### config.mk
export PLATFORM = asap7
export DESIGN_NAME = uart_rx_frame
export DESIGN_NICKNAME = d
export VERILOG_FILES = /design/src/rtl/uart_rx_frame.sv
export SDC_FILE = /design/constraint.sdc
export NUM_CORES = 1
export LEC_CHECK = 0
export ABC_AREA = 1
export BUFFER_PORTS_ARGS = -buffer_cell BUFx2_ASAP7_75t_R
export CAP_MARGIN = 20
export CORE_AREA = 1 1 12.4 12.6
export CORNER = WC
export DETAILED_ROUTE_END_ITERATION = 12
export DIE_AREA = 0 0 13.4 13.6
export SLEW_MARGIN = 5
export SYNTH_ARGS = -nofsm -noshare
export SYNTH_HDL_FRONTEND = slang
export SYNTH_SLANG_ARGS = --single-unit
### constraint.sdc
# times in ps, capacitances in fF
create_clock -name clk_3125 -period 380 [get_ports clk_3125]
set_clock_uncertainty 20 [all_clocks]
set_input_delay 76 -clock clk_3125 [delete_from_list [all_inputs] [get_ports clk_3125]]
set_output_delay 76 -clock clk_3125 [all_outputs]
set_load 10 [all_outputs]
### src/rtl/uart_rx_frame.sv
// uart_rx_frame: receives 11-bit UART frames (start, 8 data LSB-first,
// parity, stop) and presents each byte with a one-cycle completion strobe.
// Ports:
//   clk_3125    - 3.125 MHz system clock, rising edge
//   rst_n       - synchronous active-low reset
//   rx          - asynchronous serial line, idle high
//   parity_type - 0 = even, 1 = odd expected parity (latched at start)
//   rx_msg      - received byte, bit 0 = first data bit on the wire
//   rx_parity   - parity bit as received
//   rx_complete - one-cycle pulse when a frame finishes
//   parity_err  - parity mismatch, valid with rx_complete
//   frame_err   - stop bit sampled low, valid with rx_complete
module uart_rx_frame #(
    parameter int unsigned CLKS_PER_BIT = 28,
    parameter int unsigned SAMPLE_POINT = 14,
    parameter int unsigned SYNC_STAGES  = 2
) (
    input  logic       clk_3125,
    input  logic       rst_n,
    input  logic       rx,
    input  logic       parity_type,
    output logic [7:0] rx_msg,
    output logic       rx_parity,
    output logic       rx_complete,
    output logic       parity_err,
    output logic       frame_err
);

    localparam int unsigned CNT_W = $clog2(CLKS_PER_BIT);

    typedef enum logic [2:0] {
        IDLE,
        START,
        DATA,
        PARITY,
        STOP
    } state_t;

    state_t                 state;
    logic [SYNC_STAGES-1:0] sync;
    logic                   rx_s;
    logic                   rx_d;
    logic [CNT_W-1:0]       counter;
    logic [2:0]             bit_idx;
    logic [7:0]             shift;
    logic                   par_q;
    logic                   ptype_q;
    logic                   sample;
    logic                   wrap;

    assign rx_s   = sync[SYNC_STAGES-1];
    assign sample = (counter == CNT_W'(SAMPLE_POINT));
    assign wrap   = (counter == CNT_W'(CLKS_PER_BIT - 1));

    // Synchronizer, bit timing and frame FSM with registered outputs
    always_ff @(posedge clk_3125) begin
        if (!rst_n) begin
            sync        <= '1;
            rx_d        <= 1'b1;
            state       <= IDLE;
            counter     <= '0;
            bit_idx     <= '0;
            shift       <= '0;
            par_q       <= 1'b0;
            ptype_q     <= 1'b0;
            rx_msg      <= '0;
            rx_parity   <= 1'b0;
            rx_complete <= 1'b0;
            parity_err  <= 1'b0;
            frame_err   <= 1'b0;
        end else begin
            sync        <= {sync[SYNC_STAGES-2:0], rx};
            rx_d        <= rx_s;
            rx_complete <= 1'b0;

            if (state != IDLE) begin
                counter <= wrap ? '0 : counter + CNT_W'(1);
            end

            case (state)
                IDLE: begin
                    // Only a genuine 1->0 transition starts a frame
                    if (rx_d && !rx_s) begin
                        counter <= '0;
                        state   <= START;
                    end
                end
                START: begin
                    if (sample) begin
                        if (rx_s) begin
                            state <= IDLE;
                        end else begin
                            ptype_q <= parity_type;
                        end
                    end else if (wrap) begin
                        bit_idx <= '0;
                        state   <= DATA;
                    end
                end
                DATA: begin
                    if (sample) begin
                        shift[bit_idx] <= rx_s;
                    end
                    if (wrap) begin
                        if (bit_idx == 3'd7) begin
                            state <= PARITY;
                        end else begin
                            bit_idx <= bit_idx + 3'd1;
                        end
                    end
                end
                PARITY: begin
                    if (sample) begin
                        par_q <= rx_s;
                    end
                    if (wrap) begin
                        state <= STOP;
                    end
                end
                STOP: begin
                    // Finish mid-stop so a back-to-back start edge is seen
                    if (sample) begin
                        rx_msg      <= shift;
                        rx_parity   <= par_q;
                        parity_err  <= ((^shift) ^ par_q) != ptype_q;
                        frame_err   <= ~rx_s;
                        rx_complete <= 1'b1;
                        state       <= IDLE;
                    end
                end
                default: state <= IDLE;
            endcase
        end
    end

endmodule

======== Word-level counts from Yosys, hierarchy flattened ========
Cells that the tools add are included.
Widths: inputs -> output; s select.
operators by class
  add/sub/neg operators ................... 2
  $lt $le $gt $ge ......................... 2
  equal/unequal tests ..................... 18
  mux-type cells .......................... 22
  bitwise operators ....................... 2
  reductions and logical operators ........ 14
operator list
  operator             count
  $mux 3               12
  $mux 5               4
  $ne 2x2->1 const B   8
  $pmux 3 s5           1
  $bwmux 8             1
  $reduce_and 2->1     4
  $reduce_xor 8->1     1
  $reduce_and 7->1     1
  $eq 3x2->1 const B   2
  $eq 3x3->1 const B   2
  $ne 3x3->1 const B   2
  $pmux 3 s2           1
  $add 5x1->5 const B  1
  $eq 5x4->1 const B   1
  $eq 5x5->1 const B   1
  $reduce_and 5->1     1
  $lt 3x4->1 const B   1
  $add 3x1->3 const B  1
  $demux 1 s3          1
  $eq 3x1->1 const B   1
  $ge 3x1->1 const B   1
  $logic_not 3->1      1
  $reduce_and 3->1     1
  $reduce_bool 3->1    1
  7 further kinds      9
word-level totals
  bits in registers ....................... 36
  bits of input ports ..................... 4
  output and inout port bits .............. 12
  word-level logic and storage cells ...... 73

======== Depth between registers and ports, before layout ========
Gate-level depths: netlist (run 1).
  depth in word-level cells ............... 5
  gate-level depth with buffers ........... 10
  mapped depth without buffers ............ 9

======== Worst setup path after synthesis (run 1) ========
Ideal clock, no wire load.
  kind .................................... flip-flop to flip-flop
  start point ............................. register counter[0]
  end point ............................... register rx_msg[5]
  library setup time ...................... 26.8 ps
  data arrival time ....................... 351.3 ps
  data required time ...................... 333.2 ps
  slack ................................... -18.1 ps
  cell stages (with the launch flop) ...... 9
  buffers on the path ..................... 2
  period minus slack after synthesis ...... 398.1 ps
  cell sequence ........................... DFFHQNx1 INVx4 NOR2x2 NAND3x2 INVx4 NAND2x2 BUFx3 OA211x2 BUFx6f
on the way
  longest elaborated chain between the ends .. 2
ends and longest elaborated chain
  item                               line  RTL
  from (decl)                        43    logic [CNT_W-1:0] counter;
  from (signal assigned)             77    counter <= wrap ? '0 : counter + CNT_W'(1);
  $eq 5x4->1                         52    assign sample = (counter == CNT_W'(SAMPLE_POINT));
  $reduce_and 2->1 (no source line)  -
  to (signal assigned)               123   rx_msg <= shift;
  to (decl)                          22    output logic [7:0] rx_msg,
No other way between the ends.
A chain may end at the register's enable or synchronous reset.

======== Worst setup path after layout (run 1) ========
  start point ............................. register counter[1]
  end point ............................... register bit_idx[2]
on the way
  longest elaborated chain between the ends .. 3
  elaborated cells between the ends (all ways) .. 6
  those cells by class .................... 5 x eq/ne; 1 x reduce/logical
ends and longest elaborated chain
  item                                      line    RTL
  $eq 5x5->1 or $eq 5x4->1 (tied branches)  53, 52
  $ne 2x2->1 (no source line)               -
  $reduce_and 5->1 (no source line) (*)     -
  to (signal assigned)                      108     bit_idx <= bit_idx + 3'd1;
  to (decl)                                 44      logic [2:0] bit_idx;
Every way passes the cells marked *; elsewhere a longest branch is shown, timed or not.

==> run_results.csv, run 1 <==
group,metric,value,unit
status,status,"finished, final reports clean",
clock_tree,clk_latency,81,ps
logic_synthesis,syn_area,30.43,sq um
timing,max_freq,2.649,GHz
place,hpwl,384.5,um
logic_synthesis,yosysTopAreaCell,"DFFHQNx1",
cells_and_area,num_antenna_cells,0,
timing,setup_slack,2.458,ps
place,place.gp.congestion,0.5136,
global_route,grt_pass1_wl,829,um
floorplanning,die_area,182.2,sq um
logic_synthesis,syn_inst,250,
critical_path,reg2reg_from,"counter[1]$_SDFF_PN0_",
clock_tree,cts_max_level,2,
drt,drcViolationCount,0,
drt,wl_per_cell,1.272,um
drt,drt_iter0_markers,22,
pwr,finalPower,237.2,uW
global_route,use_m2,0.07720,
logic_synthesis,synth-seq-cells,36,
global_route,grt_max_degree,23,
logic_synthesis,synth_nets,254,
worst_hold_path,min_from,"rx",
pwr,peakVddDrop,1533,uV
clock_tree,clkSlewWorstSetupHoldPaths,35,ps
clock_tree,root_buffer,"BUFx4",
drt,drtPass1Iterations,2,
drt,dr_total_vias,1953,
drt,postRouteAntennaNets,0,
cells_and_area,fin_nets,301,
floorplanning,die_h,13.60,um
critical_path,max_stage_delay,108,ps
cells_and_area,drive_gt1_frac,0.4060,
logic_synthesis,syn-mean-instance-area,0.1217,sq um
clock_tree,clockBufferDepth,2,
global_route,grtUsagem4,0.01340,
pwr,p_per_area,6498,nW/um^2
cells_and_area,area_growth,19.98,%
timing,finalCritPeriodShare,0.9935,
timing,max_slew_margin,0.4773,
flow_run,cap_violations,0,
critical_path,worstPathRequired,421,ps
timing,grt_setup_unrepaired,"true",
critical_path,critPathCaptureType,"register",
global_route,top_usage_layer,"M2",
floorplanning,core_area,128.6,sq um
global_route,use_m3,0.07139,
clock_tree,holdBufCountCts,0,
timing,fin_crit,377.5,ps
cells_and_area,fin_util,0.2839,
drt,routed_via_density,5.113,
clock_tree,numCtsBuffers,5,
floorplanning,io_pins,16,
timing,final-max-slew-violation-count,0,
pwr,power_leakage,507.7,nW
critical_path,critPathArrivalTime,418,ps
critical_path,cp_slowest_cell,"DFFHQNx1",
timing,worst_slew_pin_slew,167.3,ps
critical_path,critPathLaunchType,"register",
worst_hold_path,hold_path.class,"in -> reg",
floorplanning,rows,42,
logic_synthesis,yosysWarnings,1,
logic_synthesis,synthDistinctLibCells,32,
clock_tree,cts_sinks,36,
logic_synthesis,netlist_top_cells_area,"DFFHQNx1 (34%), NAND2x1 (8.3%), INVx1 (6.5%)",
global_route,grt.total_usage,0.03539,
global_route,grt_pass1_vias,1933,
logic_synthesis,yosysSeqAreaShare,0.3450,
place,dp_slack,-6.429,ps
logic_synthesis,synth_top_area_share,0.3450,
drt,wl,486,um
floorplanning,die_w,13.40,um
critical_path,crit_fanout,4,
floorplanning,start_util,0.2366,
critical_path,worst-setup-path-type,"reg -> reg",
cells_and_area,fill_cells,582,
timing,setup-violations-final,0,
place,port_buffers,15,
clock_tree,cts_tree,"done",
timing,fin_tns_setup,0,ps
critical_path,worst_setup_path_startpoint,"counter[1]$_SDFF_PN0_",
critical_path,crit_chain,"NOR2x1 > INVx1 > OR3x1 > AOI21x1 > INVx2 > OA21x2 > NOR2x2",
timing,hold_viol,0,
global_route,overflow,0,
## critical path, delay by kind of cell, from the launching register on
kind	cells	cell delay, ps
buffers and inverters	2	44
AND/OR/NAND/NOR	3	102
flip-flops	1	108
AO/OA/AOI/OAI	2	82
## metal layers
layer,wire [um],vias up
M3,236,50
M2,217,1029
M6,0,0
M4,23,12
M1,-,862
M7,0,-
M5,10,0
## final cells by class
type | instances | area [sq um] | area share
flip-flops and latches | 36 | 10.50 | 0.2875
multi-input cells | 147 | 15.80 | 0.4329
clock buffers | 7 | 0.7873 | 0.02157
inverters | 50 | 2.377 | 0.06510
clock inverters | 1 | 0.07290 | 0.001997
well taps | 84 | 2.449 | 0.06709
repair buffers | 57 | 4.520 | 0.1238
## where the power goes
part | internal [mW] | total [mW] | switching (mW)
clock | 0.0301 | 0.0611 | 0.0310
combinational | 0.0351 | 0.0773 | 0.0419
sequential | 0.0943 | 0.0988 | 0.00443
total | 0.159 | 0.237 | 0.0773
## what timing repair did
| item | in CTS | in global routing |
|---|---|---|
| gates cloned | 0 | 0 |
| pin swaps | 2 | 9 |
| setup buffers | 3 | 5 |
| gates resized for setup | 2 | 6 |
| endpoints found under the setup margin | 5 | 24 |
## cells in the final DEF, fill, tap and decap left out
| master | synthesis | final |
|---|---|---|
| INVx1 | 45 | 42 |
| OA21x2 | 6 | 6 |
| AND2x2 | 9 | 9 |
| AO21x1 | 11 | 11 |
| NOR2x2 | 3 | 4 |
| NAND3x2 | 1 | 1 |
| NAND2x2 | 3 | 3 |
| OA211x2 | 10 | 10 |
| AO32x1 | 1 | 1 |
| AND3x2 | 0 | 2 |
| OAI21x1 | 7 | 7 |
| XOR2x2 | 8 | 8 |
| BUFx4 | 0 | 5 |
| NOR2x1 | 20 | 19 |
| NAND3x1 | 4 | 4 |
| BUFx6f | 7 | 3 |
| INVx2 | 2 | 5 |
| INVx4 | 2 | 2 |
| AOI221x1 | 1 | 1 |
| AOI21x1 | 13 | 13 |
| DFFHQNx1 | 36 | 36 |
| INVx3 | 1 | 2 |
| NOR3x2 | 0 | 1 |
| BUFx2 | 6 | 45 |
| AOI211x1 | 1 | 1 |
| AND3x1 | 9 | 7 |
| AO21x2 | 1 | 1 |
| AND4x1 | 1 | 1 |
| BUFx10 | 0 | 1 |
| BUFx3 | 2 | 10 |
| OR2x2 | 3 | 3 |
| NAND2x1 | 29 | 29 |
| OR3x1 | 5 | 5 |
## sequential cells by signal, indices dropped and copies added, names as in the netlist, 2 cells and up
signal,cells
rx_msg,8
shift,8
counter,5
bit_idx,3
state,3
sync,2
## cells in the mapped netlist, drive strengths merged
master,instances
AOI221,1
NOR2,23
OAI21,7
NAND3,5
NAND2,32
OR2,3
BUF,17
AND3,9
XOR2,8
DFFHQN,36
OA211,10
INV,50
AOI211,1
AO32,1
AND2,9
AND4,1
NOR3,1
OA21,6
OR3,5
AOI21,13
AO21,12
## per-stage QoR
step / instances / area, sq um / hold slack, ps
2_1_floorplan: 250 / 30.52 / 47.36
3_3_place_gp: 366 / 34.69 / 47.94
3_5_place_dp: 366 / 34.69 / 48.76
4_1_cts: 377 / 35.85 / 9.736
5_1_grt: 382 / 36.51 / 6.896
6_report: 382 / 36.51 / 10.48
## logic make-up after synthesis
kind of cell    Yosys count  synth area share
buf+inv                  67            0.1428
compound gates           51            0.1864
xor+xnor                  8           0.04217
flops                    36            0.3450
simple gates             88            0.2837
## path summary, 6_finish.rpt
| kind | end | slack (ps) | cells past startpoint |
|---|---|---|---|
| setup / recovery | bit_idx[2]$_SDFFE_PN0P_ | 2 | 7 |
| hold / removal | sync[0]$_SDFF_PN1_ | 10 | 2 |
| setup reg to reg | bit_idx[2]$_SDFFE_PN0P_ | 2 | 7 |
| hold reg to reg | sync[1]$_SDFF_PN1_ | 48 | 1 |
Power figures use the tool's default switching activity.
==> inputs of run 2 (changes only) <==
Settings changed: PLACE_DENSITY set to 0.38, REMOVE_ABC_BUFFERS set to 1.
==> run 2 against run 1 <==
Compared with the run above: routed wire length up 12%; die area unchanged; design area up 1.0%; combinational power up 0.8%; register-to-register slack worse by 7 ps; the flow now finishes with violations (negative setup slack); utilization up 0.29 points; non-clock buffer count up 4; worst setup slack worse by 7.4 ps; flip-flop and latch count unchanged; power up 0.18%; critical path depth up 1.
==> run_results.csv, run 2 (synthesized netlist as in run 1, its figures left out) <==
group,metric,value,unit
critical_path,critPathBufInv,3,
drt,postRouteAntennaNets,0,
drt,wl,545,um
timing,max_freq,2.598,GHz
floorplanning,core_area,128.6,sq um
cells_and_area,num_antenna_cells,0,
cells_and_area,area_growth,21.23,%
global_route,grt_pass1_vias,1940,
timing,setup_slack,-4.932,ps
floorplanning,die_w,13.40,um
timing,setup-violations-final,4,
flow_run,cap_violations,0,
critical_path,cp_slowest_cell,"DFFHQNx1",
critical_path,critPathCaptureType,"register",
clock_tree,root_buffer,"BUFx4",
clock_tree,clk_latency,80,ps
timing,fin_crit,384.9,ps
timing,grt_setup_unrepaired,"true",
worst_hold_path,hold_path.class,"in -> reg",
floorplanning,start_util,0.2366,
place,dp_slack,-18.47,ps
global_route,grt_max_degree,23,
critical_path,critPathLaunchType,"register",
clock_tree,numCtsBuffers,5,
timing,hold_viol,0,
critical_path,max_stage_delay,101,ps
critical_path,worstPathRequired,436,ps
clock_tree,cts_tree,"done",
timing,worst_slew_pin_slew,149.1,ps
global_route,overflow,0,
drt,dr_total_vias,1967,
pwr,peakVddDrop,1522,uV
pwr,p_per_area,6443,nW/um^2
floorplanning,io_pins,16,
timing,final-max-slew-violation-count,0,
floorplanning,die_h,13.60,um
place,dp.cells,365,
cells_and_area,layout_commonest_cell,"BUFx2",
cells_and_area,fin_nets,305,
pwr,power_leakage,513.6,nW
floorplanning,die_area,182.2,sq um
critical_path,crit_chain,"BUFx3 > NOR2x1 > INVx1 > OR3x1 > BUFx3 > OAI21x1 > AND3x1 > NOR2x1",
critical_path,worst-setup-path-type,"reg -> reg",
clock_tree,clockBufferDepth,2,
timing,finalCritPeriodShare,1.013,
cells_and_area,drive_gt1_frac,0.4106,
clock_tree,cts_max_level,2,
global_route,grt_pass1_wl,897,um
floorplanning,rows,42,
drt,routed_via_density,5.096,
cells_and_area,layoutNonFillerInstCount,386,
drt,drt_iter0_markers,43,
place,hpwl,417.7,um
global_route,grt.total_usage,0.03929,
cells_and_area,reg_top3,"rx_msg: 8 flops, shift: 8 flops, counter: 5 flops",
status,violations,"negative setup slack",
timing,max_slew_margin,0.5339,
status,status,"complete, but fails checks",
place,place.gp.congestion,0.5099,
clock_tree,clkSlewWorstSetupHoldPaths,36,ps
critical_path,crit_family,"simple AND/OR/NAND/NOR gates",
place,port_buffers,15,
critical_path,crit_fanout,3,
critical_path,reg2reg_slack,-5,ps
critical_path,critPathArrivalTime,441,ps
cells_and_area,final_cell_mix,"BUFx2 (48), INVx1 (42), DFFHQNx1 (36), NAND2x1 (28), NOR2x1 (18)",
drt,drtPass1Iterations,2,
clock_tree,cts_sinks,36,
drt,wl_per_cell,1.412,um
drt,drcViolationCount,0,
-- run 2: final timing paths --
path                          from               endpoint  cells after the start
max          counter[0]$_SDFF_PN0_  state[0]$_SDFFE_PN0P_                      8
min                             rx     sync[0]$_SDFF_PN1_                      2
max reg2reg  counter[0]$_SDFF_PN0_  state[0]$_SDFFE_PN0P_                      8
min reg2reg     sync[0]$_SDFF_PN1_     sync[1]$_SDFF_PN1_                      1
-- run 2: area by class of cell --
class,count,area [sq um]
fillers,629,91.71
multi-input cells,147,15.82
flip-flops and latches,36,10.50
repair buffers,61,4.884
well taps,84,2.449
inverters,50,2.377
clock buffers,7,0.7873
clock inverters,1,0.07290
-- run 2: worst register-to-register path, stage delays in order, from the launching register on --
cell      delay [ps]
DFFHQNx1         101
BUFx3             42
NOR2x1            20
INVx1             20
OR3x1             54
BUFx3             38
OAI21x1           20
AND3x1            49
NOR2x1            17
-- run 2: repair_timing --
item                       CTS  global route
cloned                       0             1
setup endpoints to repair   19            26
pin swaps                    9            14
hold buffers                 0             0
setup buffers                8             4
gates resized for setup      7            11
-- run 2: per-stage QoR --
stage / util / hold slack, ps / total power, mW / TNS [ps] / instance area, sq um
after floorplan: - / 46.77 / 0.1539 / -167.3 / 28.42
after global placement: 0.2686 / 48.51 / 0.1716 / -168.3 / 34.54
after detailed placement: 0.2686 / 48.54 / 0.1709 / -200.1 / 34.54
after CTS: 0.2821 / 8.922 / 0.2364 / -42.63 / 36.28
after global routing: 0.2868 / 6.752 / 0.2472 / -297.4 / 36.89
final: 0.2868 / 11.04 / 0.2377 / -15.98 / 36.89
-- run 2: metal layers --
layer	global-route usage	up-vias	wire length, um
M1	-	871	-
M2	0.08981	1028	242
M3	0.07980	55	270
M4	0.01296	13	24
M5	0.007463	0	8
M6	0	0	0
M7	0	-	0
-- run 2: power by group --
group | internal (mW) | leakage (nW) | switching, mW
logic | 0.0352 | 406 | 0.0424
clock network | 0.0301 | 14.5 | 0.0311
registers | 0.0943 | 93.1 | 0.00413
total | 0.160 | 514 | 0.0776
==> inputs of run 3 (changes only) <==
Settings changed: CORE_AREA 1 1 12.4 12.6 to 1 1 13.7 11.4, DIE_AREA 0 0 13.4 13.6 to 0 0 14.7 12.4, SKIP_LAST_GASP set to 1.
==> run 3 against run 2 <==
Compared with the run above: the flow still finishes with violations (negative setup slack); global-route usage barely moved; flip-flop and latch count is the same; worst hold slack got worse by 2.6 ps; design area shrank 1.5%; utilization decreased by 0.66 points; clock-buffer cell count unchanged; register-to-register slack improved by 2 ps; via count decreased by 2.0%; critical endpoint is now rx_msg[4]$_SDFFE_PN0P_; largest power group unchanged.
==> run_results.csv, run 3 (synthesized netlist as in run 1, its figures left out) <==
group,metric,value,unit
global_route,grt_max_degree,12,
floorplanning,core_area,129.6,sq um
pwr,internal_power,159.1,uW
drt,route.m4.wl,28,um
drt,route.m3.wl,236,um
cells_and_area,final_cell_mix,"BUFx2 (55), INVx1 (45), DFFHQNx1 (36), NAND2x1 (27), NOR2x1 (20)",
cells_and_area,final-seq-area,10.50,sq um
flow_run,cap_violations,0,
clock_tree,clkSlewWorstSetupHoldPaths,34,ps
pwr,seqPwrFrac,0.421,
place,dp.cells,361,
floorplanning,die_h,12.40,um
global_route,overflow,0,
global_route,use_m3,0.07279,
floorplanning,start_util,0.2347,
worst_hold_path,holdPathEnd,"sync[0]$_SDFF_PN1_",
global_route,grt_pass1_vias,1905,
clock_tree,clk_latency,81,ps
timing,max_freq,2.614,GHz
clock_tree,holdBufCountCts,0,
drt,drtPass1Iterations,2,
critical_path,worst-setup-path-type,"reg -> reg",
cells_and_area,fill_cells,652,
cells_and_area,reg_top3,"rx_msg: 8 flops, shift: 8 flops, counter: 5 flops",
cells_and_area,multi_input_area,15.73,sq um
critical_path,reg2reg_from,"counter[0]$_SDFF_PN0_",
pwr,swShare,0.3234,
clock_tree,clockBufferDepth,2,
cells_and_area,layoutNonFillerInstCount,379,
timing,max_slew_margin,0.5965,
timing,finalCritPeriodShare,1.007,
critical_path,critPathArrivalTime,440,ps
status,status,"complete, but fails checks",
place,placed_cell_area,34.50,sq um
cells_and_area,fin_area,36.33,sq um
pwr,p_per_area,6491,nW/um^2
timing,final-max-slew-violation-count,0,
critical_path,crit_fanout,7,
cells_and_area,layout_commonest_cell,"BUFx2",
floorplanning,die_area,182.3,sq um
cells_and_area,fin_nets,306,
pwr,clkPwrFrac,0.259,
drt,dr_total_vias,1927,
pwr,comb_power_share,0.320,
floorplanning,rows,38,
clock_tree,root_buffer,"BUFx4",
place,dp_slack,-13.15,ps
place,port_buffers,15,
critical_path,rr_endpoint,"rx_msg[4]$_SDFFE_PN0P_",
cells_and_area,num_antenna_cells,0,
drt,routed_via_density,5.084,
worst_hold_path,min_from,"rx",
timing,setup_slack,-2.555,ps
status,violations,"negative setup slack",
place,place.gp.congestion,0.5359,
global_route,use_m2,0.09489,
clock_tree,cts_sinks,36,
worst_hold_path,hold_path.class,"in -> reg",
drt,drcViolationCount,0,
timing,setup-violations-final,9,
timing,fin_crit,382.6,ps
pwr,power.net_switching,76.27,uW
timing,hold_viol,0,
critical_path,reg2reg_slack,-3,ps
clock_tree,numCtsBuffers,5,
drt,drt_iter0_markers,37,
drt,wl_per_cell,1.406,um
global_route,grt.total_usage,0.03939,
pwr,peakVddDrop,1557,uV
drt,m2Wirelength,258,um
global_route,grt_pass1_wl,898,um
timing,worst_slew_pin_slew,129.1,ps
critical_path,ff2ff_path_depth,8,
clock_tree,cts_max_level,2,
clock_tree,cts_tree,"done",
drt,wl,533,um
drt,postRouteAntennaNets,0,
floorplanning,io_pins,16,
timing,grt_setup_unrepaired,"true",
pwr,power_leakage,501.3,nW
cells_and_area,drive_gt1_frac,0.4059,
cells_and_area,fin_util,0.2803,
global_route,grtUsagem4,0.01627,
cells_and_area,area_growth,19.41,%
floorplanning,die_w,14.70,um
critical_path,critPathLaunchType,"register",
critical_path,critPathCaptureType,"register",
worst_hold_path,worstHoldPathCells,2,
place,hpwl,416,um
critical_path,worstPathRequired,438,ps
global_route,top_usage_layer,"M2",
run 3: cell types whose count changed in the layout (fill, tap and decap cells not counted), sizes merged:
cell and delta:
BUF +1
run 3: timing repair:
item | in CTS | in global routing
hold endpoints to repair | 0 | 0
setup buffers | 6 | 4
gates resized for setup | 3 | 6
gates cloned | 1 | 0
pin swaps | 4 | 9
setup endpoints to repair | 15 | 25
run 3: critical path, stage by stage (launching register included):
cell and delay, ps:
DFFHQNx1 108, INVx4 23, NOR2x2 22, NAND3x2 40, INVx4 22, NAND2x2 36, BUFx6f 42, NAND2x1 13
OA211x2 52
run 3: layout make-up:
class	instances	area share
clock buffer	7	0.02167
multi-input combinational	147	0.4330
timing repair buffer	62	0.1292
inverter	50	0.06421
tap	76	0.06100
clock inverter	1	0.002006
sequential	36	0.2889
run 3: worst max path at each step:
stage	start	end	slack [ps]	cells past startpoint
2_1_floorplan	counter[0]$_SDFF_PN0_	frame_err$_SDFFE_PN0P_	-25	7
3_3_place_gp	counter[0]$_SDFF_PN0_	shift[0]$_SDFFE_PN0P_	-9	8
3_5_place_dp	counter[0]$_SDFF_PN0_	shift[0]$_SDFFE_PN0P_	-13	8
4_1_cts	counter[0]$_SDFF_PN0_	rx_msg[4]$_SDFFE_PN0P_	-16	8
5_1_grt	counter[0]$_SDFF_PN0_	rx_msg[4]$_SDFFE_PN0P_	-20	8
6_report	counter[0]$_SDFF_PN0_	rx_msg[4]$_SDFFE_PN0P_	-3	8
run 3: through the flow:
| step | power, mW | setup TNS [ps] | hold WS [ps] |
|---|---|---|---|
| floorplan | 0.1539 | -167.3 | 46.77 |
| global placement | 0.1725 | -107.0 | 48.56 |
| detailed placement | 0.1716 | -141.6 | 49.05 |
| CTS | 0.2361 | -142.8 | 6.928 |
| global route | 0.2456 | -308.8 | 2.738 |
| finish | 0.2358 | -14.99 | 8.428 |
run 3: power groups by stage:
stage / sequential (mW) / combinational, mW / clock [mW]
after floorplan: 0.104 / 0.0496 / 0
after global placement: 0.103 / 0.0691 / 0
after detailed placement: 0.103 / 0.0683 / 0
after CTS: 0.0992 / 0.0740 / 0.0629
after global routing: 0.0994 / 0.0800 / 0.0662
final: 0.0992 / 0.0755 / 0.0611
run 3: layer usage:
layer,part of all wire,vias up
M1,-,873
M2,0.48,997
M3,0.44,44
M4,0.053,13
M5,0.019,0
M6,0,0
M7,0,-
